**config.mk**
```make
export PLATFORM = asap7
export DESIGN_NAME = score_lives_keeper
export DESIGN_NICKNAME = d
export VERILOG_FILES = /design/src/rtl/score_lives_keeper.sv
export SDC_FILE = /design/constraint.sdc
export NUM_CORES = 1
export LEC_CHECK = 0
export BUFFER_PORTS_ARGS = -buffer_cell BUFx4_ASAP7_75t_R
export CORE_UTILIZATION = 60
export CORNER = TC
export DETAILED_ROUTE_END_ITERATION = 12
export PLACE_DENSITY_LB_ADDON = 0.05
export SLEW_MARGIN = 20
export SYNTH_ARGS = -nofsm -noshare
export SYNTH_HDL_FRONTEND = slang
export SYNTH_SLANG_ARGS = --single-unit
export TNS_END_PERCENT = 10
```
**constraint.sdc**
```tcl
# times in ps, capacitances in fF
create_clock -name clock -period 1260 [get_ports clock]
set_clock_uncertainty 20 [all_clocks]
set_input_delay 252 -clock clock [delete_from_list [all_inputs] [get_ports clock]]
set_output_delay 252 -clock clock [all_outputs]
set_load 1 [all_outputs]
```
**src/rtl/score_lives_keeper.sv**
```systemverilog
// score_lives_keeper: game-level controller keeping a BCD score, high score and lives,
// and holding the falling-letter column outside active play.
module score_lives_keeper #(
   parameter int LIVES          = 3,
   parameter int LIVES_W        = 2,
   parameter int RESPAWN_CYCLES = 25000000
) (
   input  logic               clock,
   input  logic               reset_signal,
   input  logic               start_button,
   input  logic               correct,
   input  logic               game_over,
   output logic               column_hold,
   output logic [15:0]        score,
   output logic [15:0]        high_score,
   output logic [LIVES_W-1:0] lives,
   output logic               playing,
   output logic               game_ended
);
   localparam int CW = $clog2(RESPAWN_CYCLES);
   typedef enum logic [1:0] {IDLE, PLAYING, RESPAWN, OVER} state_t;
   state_t             state_q, state_d;
   logic               sync1_q, sync2_q, sync3_q;
   logic               correct_q, miss_q;
   logic [CW-1:0]      cnt_q, cnt_d;
   logic [15:0]        score_q, score_d, high_q, high_d, scored, inc;
   logic [LIVES_W-1:0] lives_q, lives_d;
   logic               hold_q, playing_q, ended_q;
   logic               start_pulse, correct_rise, miss_rise, carry;
   assign start_pulse  = sync2_q & ~sync3_q;
   assign correct_rise = correct & ~correct_q;
   assign miss_rise    = game_over & ~miss_q;
   // Ripple carry through the four BCD digits; 9999 saturates rather than wrapping.
   always_comb begin
      inc   = score_q;
      carry = 1'b1;
      for (int k = 0; k < 4; k++) begin
         if (carry) begin
            carry          = inc[4*k +: 4] == 4'd9;
            inc[4*k +: 4]  = carry ? 4'd0 : inc[4*k +: 4] + 4'd1;
         end
      end
      scored = (correct_rise && score_q != 16'h9999) ? inc : score_q;
   end
   always_comb begin
      state_d = state_q;
      cnt_d   = cnt_q;
      score_d = score_q;
      high_d  = high_q;
      lives_d = lives_q;
      case (state_q)
         IDLE, OVER: begin
            if (start_pulse) begin
               state_d = PLAYING;
               score_d = '0;
               lives_d = LIVES_W'(LIVES);
            end
         end
         PLAYING: begin
            score_d = scored;
            if (miss_rise) begin
               if (lives_q > LIVES_W'(1)) begin
                  lives_d = lives_q - LIVES_W'(1);
                  state_d = RESPAWN;
                  cnt_d   = '0;
               end else begin
                  lives_d = '0;
                  state_d = OVER;
                  high_d  = scored > high_q ? scored : high_q;
               end
            end
         end
         RESPAWN: begin
            cnt_d   = cnt_q + CW'(1);
            state_d = cnt_q == CW'(RESPAWN_CYCLES - 1) ? PLAYING : RESPAWN;
         end
         default: state_d = IDLE;
      endcase
   end
   always_ff @(posedge clock or negedge reset_signal) begin
      if (!reset_signal) begin
         state_q   <= IDLE;
         sync1_q   <= 1'b0;
         sync2_q   <= 1'b0;
         sync3_q   <= 1'b0;
         correct_q <= 1'b0;
         miss_q    <= 1'b0;
         cnt_q     <= '0;
         score_q   <= '0;
         high_q    <= '0;
         lives_q   <= LIVES_W'(LIVES);
         hold_q    <= 1'b1;
         playing_q <= 1'b0;
         ended_q   <= 1'b0;
      end else begin
         state_q   <= state_d;
         sync1_q   <= start_button;
         sync2_q   <= sync1_q;
         sync3_q   <= sync2_q;
         correct_q <= correct;
         miss_q    <= game_over;
         cnt_q     <= cnt_d;
         score_q   <= score_d;
         high_q    <= high_d;
         lives_q   <= lives_d;
         hold_q    <= state_d != PLAYING;
         playing_q <= state_d == PLAYING || state_d == RESPAWN;
         ended_q   <= state_d == OVER;
      end
   end
   assign column_hold = hold_q;
   assign score       = score_q;
   assign high_score  = high_q;
   assign lives       = lives_q;
   assign playing     = playing_q;
   assign game_ended  = ended_q;
endmodule

```
==> results of run 1 <==
per-stage QoR:
| step | cells | power (mW) | hold slack, ps | setup slack (ps) | utilization, % |
|---|---|---|---|---|---|
| finish | 658 | 0.224 | 23.0 | 545 | 69.7 |
| global route | 658 | 0.232 | 24.7 | 542 | 69.7 |
| CTS | 658 | 0.224 | 22.7 | 554 | 69.7 |
| detailed placement | 642 | 0.182 | 27.7 | 484 | 68.2 |
| global placement | 642 | 0.181 | 26.7 | 490 | 68.2 |
| floorplan | 549 | 0.164 | 26.6 | 578 | - |
routing by layer:
metal,track usage [%],vias to the layer above,wire length [um]
M1,-,1825,-
M2,23.0,2709,428
M3,23.1,333,702
M4,2.51,51,129
M5,3.47,0,47
M6,0,0,0
M7,0,-,0
cells by family after synthesis:
kind of cell             share of synthesized area [%]
XOR/XNOR                                          4.16
other                                           0.0664
adder cells (fa/ha/maj)                          0.996
AND/OR/NAND/NOR                                   29.2
AO/OA/AOI/OAI                                     18.5
buffers and inverters                             7.40
flip-flops                                        39.7
cells in the mapped netlist (all sizes together) (5+ instances only):
cell,n
MAJ,5
OA211,8
DFFASRHQN,69
OAI22,11
OAI21,11
OA21,13
AOI21,15
NOR2,10
AO21,30
NAND2,36
INV,55
XNOR2,15
OR5,11
AND3,53
AND4,10
AO32,6
BUF,24
OR2,16
OR4,15
AND2,18
OR3,29
power groups by stage:
stage	Sequential (mW)	Clock [mW]	Combinational, mW
after global routing	0.0795	0.0455	0.107
final	0.0786	0.0430	0.103
after CTS	0.0783	0.0434	0.102
after detailed placement	0.0801	0	0.102
after global placement	0.0798	0	0.101
after floorplan	0.0697	0	0.0942
how the worst max path moves through the flow:
stage,from,endpoint,slack (ps),cells after the start
3_5_place_dp,correct,high_score[0],484,11
4_1_cts,correct,high_score[7],554,11
2_1_floorplan,correct,high_score[3],578,12
6_report,correct,high_score[7],545,11
5_1_grt,correct,high_score[0],542,11
3_3_place_gp,correct,high_score[7],490,11
flip-flops by register name, indices dropped and copies added, names as in the netlist:
signal       cells
cnt_q           25
column_hold      1
correct_q        1
game_ended       1
high_score      16
lives            2
miss_q           1
playing          1
score           16
state_q          2
sync1_q          1
sync2_q          1
sync3_q          1
worst reg2reg max path: cells and delay by family (launching register included):
family	cells	stage delay [ps]
AO/OA/AOI/OAI	4	183
AND/OR/NAND/NOR	6	303
flip-flops	1	106
area by class of cell:
type	count	area (um^2)	area share [%]
Multi-Input combinational cell	332	34.8	46.7
Sequential cell	69	26.2	35.1
Timing Repair Buffer	41	4.18	5.62
Tie cell	69	3.02	4.05
Inverter	55	2.58	3.46
Tap cell	76	2.22	2.97
Clock buffer	12	1.27	1.70
Clock inverter	4	0.321	0.430
==> key figures, run 1 <==
Status
  • Outcome: completed

Min path
  • Hold_sp: sync2_q
  • Worst Hold Class: flip-flop to flip-flop
  • WHS Endpoint: sync3_q
  • Worst hold path depth: 1

STA
  • Final Cycle Share: between 50 and 60%
  • Unrepaired setup endpoints after global routing: false
  • Fmax: approximately 1400 MHz
  • Crit path time final: a little over 700 ps
  • Measured slew at the worst slew-check pin: about 200 ps
  • Final slew viol count: 0
  • Setup violators final: 0
  • Max_slew headroom: about two fifths
  • Hold Fails Final Rpt: 0
  • Setup TNS: 0 ps

Drt
  • Via count: ~4,900
  • Vias per cell: 7.47
  • First drt pass iteration count: 4
  • Antenna viol nets, final: 0
  • DRC violation count after routing: 0
  • Wire length per cell: just under 2 um
  • Final wirelength: between 1000 and 1500 um
  • Starting DRT DRC Count: 141

Synth
  • Mean Syn Cell Area: around 0.14 um^2
  • Sequential share of the synthesized area: around two fifths
  • Yosys warnings: 1
  • Dominant cell type by area after synthesis: DFFASRHQNx1
  • Top FF cell, synth: DFFASRHQNx1
  • Cell variety after synth: 46
  • Seq cells post-synth: a little under 70
  • Share of the synthesized area in the top cell type: about 40%
  • Post-synth ARST share: 100%
  • Area contributors post-synth: DFFASRHQNx1, AND3x1, NAND2x1, AO21x1, OR3x1
  • Synthesized area: approximately 66 um^2
  • Cells after Synth: approximately 480

Power
  • Int Pwr: ~130 uW
  • Clk pwr share: a little under a fifth
  • Switch share: 43.8%
  • Reg power frac: a little over a third
  • P_leak: between 60 and 70 nW
  • Power per cell area: around 3000 nW/um^2
  • Switch Pwr: roughly 98 uW
  • VDD IR max: 1.57 mV
  • Comb power frac: a little under half

Worst setup path
  • Top delay family on crit path: simple AND/OR/NAND/NOR gates
  • Critical Path Sink Type: flip-flop
  • Worst flop-to-flop path endpoint: high_score[7]
  • Startpoint Class: primary input
  • Worst Path Buf+Inv: 1
  • CP max stage cell: OR5x1
  • Arrival @ worst endpoint: 741 ps
  • Reg2reg setup slack: 632 ps
  • CP Class: primary input to flip-flop
  • Crit-path most repeated cell: OR4x1
  • RR Startpoint: score[12]
  • Crit path largest cell delay: 80 ps
  • Worst EP required: about 1300 ps
  • CP cell instances: BUFx4 > NAND2x1 > OR5x1 > OR3x1 > AO32x1 > XNOR2x1 > OR4x1 > OR4x1 > OA221x2 > NAND2x2 > OA21x2
  • Crit Path Max Fanout: 17
  • FF-to-FF path depth: 10

Finish
  • Diode count: 0
  • Layout cell share with drive strength beyond 1: 26.1%
  • Design area: 74.5 um^2
  • Number of fill cells in the layout: between 500 and 600
  • Final net count: ~580
  • Most frequent cells in the layout: DFFASRHQNx1, TIEHIx1, AND3x1
  • Area Overhead vs Synth: 13.2%

Place
  • Hpwl dp: roughly 960 um
  • GPL Wtd Cong: about 0.57
  • Port buffer count: between 40 and 50
  • Dpl cell area: 72.9 um^2

Clock tree
  • Post_cts resized: 0
  • Post-CTS Repair Setup Buffers: 0
  • Total CTS buffers: 9
  • H-tree Lvls: 3
  • Root Buffer: BUFx2
  • CTS sink count: around 70
  • Worst-Skew Late Latency: ~67 ps
  • Clk pin slew, worst setup/hold paths: 35 ps
  • CTS tree: done
  • Max clock buf depth: 2
  • Hold_buf cts: 0

GRT
  • Total grt overflow: 0
  • First-pass GRT wire length: about 2100 um
  • Vias in the first global route: roughly 4,500
  • Gr usage total: 10.7%
  • Largest net degree at the start of global routing: 70

Die
  • Row cnt: 38
  • Die H: approximately 12 um
  • Full die area: roughly 160 um^2
  • # IOs: 42
  • Die X: between 10 and 15 um
  • Initial Utilization: 61.6%
  • Core ar.: about 110 um^2

Run
  • Max Cap Violations: 0
(Power assumes the default switching activity.)
==> inputs of run 2 (changes only) <==
CORE_UTILIZATION = 55   (was 60)
clock period = 590 ps   (was 1260 ps; I/O delays follow)
==> key figures, run 2 (same netlist as run 1, synthesis figures left out) <==
Power
  • Power per cell area: roughly 6500 nW/um^2
  • Power Total: around 500 uW
  • P_leak: about 66 nW
  • VDD IR max: 3.11 mV

Worst setup path
  • Crit path largest cell delay: between 80 and 90 ps
  • Reg2reg setup slack: around 45 ps
  • CP cell instances: INVx5 > OR5x2 > OA211x2 > OA21x2 > OR5x1 > OR5x1 > OR3x1 > OA221x2 > BUFx3 > OA211x2 > AOI21x1
  • Worst Setup EP: high_score[4]
  • Startpoint Class: flip-flop
  • CP max stage cell: DFFASRHQNx1
  • Worst Setup SP: score[6]
  • Worst flop-to-flop path endpoint: high_score[4]
  • Critical Path Sink Type: flip-flop
  • CP Class: flip-flop to flip-flop
  • Crit Path Max Fanout: 8
  • Worst EP required: a little over 600 ps
  • Arrival @ worst endpoint: ~570 ps
  • RR Startpoint: score[6]
  • FF-to-FF path depth: 11

Drt
  • DRC violation count after routing: 0
  • Final wirelength: about 1300 um
  • Antenna viol nets, final: 0
  • Wire length per cell: 1.95 um
  • Vias per cell: approximately 7.3
  • Via count: between 5,000 and 6,000
  • Starting DRT DRC Count: 92
  • First drt pass iteration count: 4

Clock tree
  • Hold_buf cts: 0
  • Max clock buf depth: 2
  • Worst-Skew Late Latency: roughly 63 ps
  • Post_cts resized: 0
  • CTS sink count: 69
  • Clk pin slew, worst setup/hold paths: 24 ps
  • H-tree Lvls: 3
  • Post-CTS Repair Setup Buffers: 0
  • Total CTS buffers: 9
  • CTS tree: done
  • Root Buffer: BUFx4

Die
  • Die H: between 10 and 15 um
  • Full die area: between 150 and 200 um^2
  • # IOs: 42
  • Row cnt: 40
  • Core ar.: 118 um^2
  • Die X: 12.9 um
  • Initial Utilization: a little under three fifths

STA
  • Hold Fails Final Rpt: 0
  • Fmax: 1840 MHz
  • Crit path time final: around 540 ps
  • Unrepaired setup endpoints after global routing: false
  • Final Cycle Share: between 90 and 100%
  • Final worst slack: between 40 and 50 ps
  • Max_slew headroom: between 30% and 40%
  • Hold Slack: roughly 28 ps
  • Setup violators final: 0
  • Final slew viol count: 0
  • Measured slew at the worst slew-check pin: roughly 210 ps

Place
  • Port buffer count: 41
  • GPL Wtd Cong: roughly 0.57
  • Hpwl dp: between 1000 and 1500 um
  • Placed insts: about 670
  • Dpl cell area: ~75 um^2
  • DP Worst Slack: -4.10 ps

GRT
  • First-pass GRT wire length: 2140 um
  • Vias in the first global route: about 4,600
  • Total grt overflow: 0
  • Gr usage total: slightly below 10%
  • Largest net degree at the start of global routing: 70

Finish
  • Layout cell share with drive strength beyond 1: roughly 29%
  • Diode count: 0
  • Area Overhead vs Synth: 17.2%
  • Largest register FFs: 25
  • Design area: between 70 and 80 um^2
  • Final Non-Filler Cells: ~700
  • Most frequent cells in the layout: DFFASRHQNx1, TIEHIx1, AND3x1
  • Largest register by flop count: cnt_q
  • Final net count: between 600 and 700

Run
  • Max Cap Violations: 0

Min path
  • Worst Hold Class: flip-flop to flip-flop
  • Hold_sp: sync1_q

Status
  • Outcome: completed
==> run 2: cell count changes in the layout (fill, tap and decap cells not counted) <==
cell | before | now
BUFx10 | 3 | 1
BUFx2 | 9 | 0
BUFx3 | 0 | 23
BUFx4 | 41 | 50
BUFx6f | 0 | 2
BUFx8 | 0 | 2
INVx3 | 4 | 2
INVx4 | 0 | 2
==> run 2: worst min-delay path by stage <==
stage,to,cells past startpoint
floorplan,sync2_q,1
global placement,sync2_q,1
detailed placement,sync2_q,1
CTS,sync2_q,1
global route,sync2_q,1
finish,sync2_q,1
==> run 2: cell type report <==
| class | count | area, um^2 |
|---|---|---|
| Fill cell | 675 | 40.6 |
| Multi-Input combinational cell | 332 | 34.8 |
| Sequential cell | 69 | 26.2 |
| Timing Repair Buffer | 66 | 6.49 |
| Tie cell | 69 | 3.02 |
| Inverter | 55 | 2.58 |
| Tap cell | 80 | 2.33 |
| Clock buffer | 12 | 1.47 |
| Clock inverter | 4 | 0.350 |
==> run 2: power by group <==
part	switching (mW)	total, mW	internal (mW)
combinational	0.136	0.247	0.112
sequential	0.0248	0.155	0.130
clock	0.0525	0.102	0.0491
total	0.213	0.504	0.291
==> run 2: stage by stage <==
step	util (%)	TNS (ps)
global placement	64.0	0
detailed placement	64.0	-4.10
floorplan	-	0
global route	65.5	0
CTS	65.5	0
finish	65.5	0
==> run 2: metal layers <==
| layer | global-route usage [%] | vias to the layer above | wire length, um |
|---|---|---|---|
| M4 | 1.94 | 57 | 98 |
| M7 | 0 | - | 0 |
| M1 | - | 1876 | - |
| M6 | 0 | 0 | 0 |
| M3 | 22.2 | 292 | 730 |
| M2 | 20.8 | 2820 | 467 |
| M5 | 3.34 | 0 | 44 |
==> run 2: critical path: cells and delay by family, from the launching register on <==
family | cells | cell delay [ps]
simple gates | 4 | 198
compound gates | 5 | 176
flops | 1 | 89
buf+inv | 2 | 43
==> inputs of run 3 (changes only) <==
CORE_UTILIZATION = 43   (was 55)
==> key figures, run 3 (same netlist as run 1, synthesis figures left out) <==
STA
  • Final Cycle Share: a little over nine tenths
  • Max_slew headroom: approximately 42%
  • Crit path time final: between 500 and 600 ps
  • Measured slew at the worst slew-check pin: ~180 ps
  • Hold Fails Final Rpt: 0
  • Final worst slack: between 30 and 40 ps
  • Final slew viol count: 0
  • Setup TNS: 0 ps
  • Fmax: 1810 MHz
  • Unrepaired setup endpoints after global routing: false
  • Setup violators final: 0

Worst setup path
  • Crit-path most repeated cell: OR5x1
  • CP cell instances: INVx5 > OR5x2 > OA211x2 > OA21x2 > OR5x1 > OR5x1 > OR3x1 > OA221x2 > BUFx3 > AND3x1 > AOI21x1
  • CP Class: flip-flop to flip-flop
  • CP max stage cell: DFFASRHQNx1
  • Worst EP required: about 600 ps
  • Worst Path Buf+Inv: 2
  • Startpoint Class: flip-flop
  • Critical Path Sink Type: flip-flop
  • Crit path largest cell delay: between 80 and 90 ps
  • Arrival @ worst endpoint: 578 ps
  • Crit Path Max Fanout: 14
  • Top delay family on crit path: simple AND/OR/NAND/NOR gates

Clock tree
  • Total CTS buffers: 9
  • Post-CTS Repair Setup Buffers: 0
  • Worst-Skew Late Latency: approximately 63 ps
  • CTS tree: done
  • Hold_buf cts: 0
  • Clk pin slew, worst setup/hold paths: between 20 and 25 ps
  • Max clock buf depth: 2
  • H-tree Lvls: 3
  • CTS sink count: 69
  • Post_cts resized: 0
  • Root Buffer: BUFx4

Power
  • P_leak: roughly 65 nW
  • VDD IR max: 1.82 mV
  • Power per cell area: 6480 nW/um^2
  • Power Total: 500 uW

Die
  • Row cnt: 45
  • # IOs: 42
  • Full die area: between 200 and 250 um^2
  • Die H: 14.4 um
  • Die X: between 10 and 15 um
  • Core ar.: approximately 150 um^2
  • Initial Utilization: 44.0%

Finish
  • Layout cell share with drive strength beyond 1: between 20% and 30%
  • Area Overhead vs Synth: 17.1%
  • Diode count: 0
  • Largest register by flop count: cnt_q
  • Largest register FFs: 25
  • Most frequent cells in the layout: DFFASRHQNx1, TIEHIx1, AND3x1
  • Final net count: between 600 and 700

Drt
  • Starting DRT DRC Count: about 130
  • Via count: a little over 5,000
  • Antenna viol nets, final: 0
  • DRC violation count after routing: 0
  • Wire length per cell: between 2 and 2.5 um
  • Vias per cell: roughly 7.4
  • Final wirelength: ~1500 um
  • First drt pass iteration count: 4

GRT
  • Largest net degree at the start of global routing: 70
  • M3 usage: between 10 and 15%
  • Grt M2 use: 24.3%
  • Gr usage total: under 10%
  • GR Util M4: 2.53%
  • First-pass GRT wire length: between 2000 and 2500 um
  • Vias in the first global route: between 4,000 and 5,000
  • Busiest grt layer: M2
  • Total grt overflow: 0

Place
  • Hpwl dp: 1110 um
  • DP Worst Slack: ~3.4 ps
  • GPL Wtd Cong: about 0.55
  • Port buffer count: 41

Min path
  • Worst Hold Class: flip-flop to flip-flop

Status
  • Outcome: completed

Run
  • Max Cap Violations: 0
-- run 3: changes by cell type in the layout (fill, tap and decap cells not counted), sizes merged --
cell  previous run  this run
INV             59        58
-- run 3: area by class of cell --
cell class              instances  area [um^2]
inverters                      55         2.58
multi-input cells             332         34.8
flip-flops and latches         69         26.2
repair buffers                 65         6.40
tie cells                      69         3.02
well taps                      90         2.62
clock buffers                  13         1.31
fillers                       830         72.5
clock inverters                 3        0.248
-- run 3: power by group --
group	total [mW]	internal, mW	switching (mW)
combinational	0.255	0.113	0.143
sequential	0.153	0.130	0.0229
clock	0.0910	0.0404	0.0506
total	0.500	0.283	0.216
-- run 3: path summary, 6_finish.rpt --
path	slack, ps	endpoint	cells after the start	start
setup / recovery	37	high_score[3]	11	score[6]
hold / removal	26	sync2_q	1	sync1_q
setup reg to reg	37	high_score[3]	11	score[6]
hold reg to reg	26	sync2_q	1	sync1_q
max in group asynchronous	396	lives[0]	1	reset_signal
min in group asynchronous	58	correct_q	1	reset_signal
-- run 3: layer usage --
layer | vias up | routed length [um]
M1 | 1873 | -
M2 | 2894 | 679
M5 | 0 | 32
M6 | 0 | 0
M7 | - | 0
M3 | 314 | 637
M4 | 37 | 143
-- run 3: through the flow --
stage,std cells,cell area [um^2],hold slack [ps],util [%]
2_1_floorplan,549,68.8,26.6,-
3_3_place_gp,680,75.6,27.1,50.5
3_5_place_dp,680,75.6,27.0,50.5
4_1_cts,696,77.1,26.2,51.5
5_1_grt,696,77.1,28.9,51.5
6_report,696,77.1,26.2,51.5
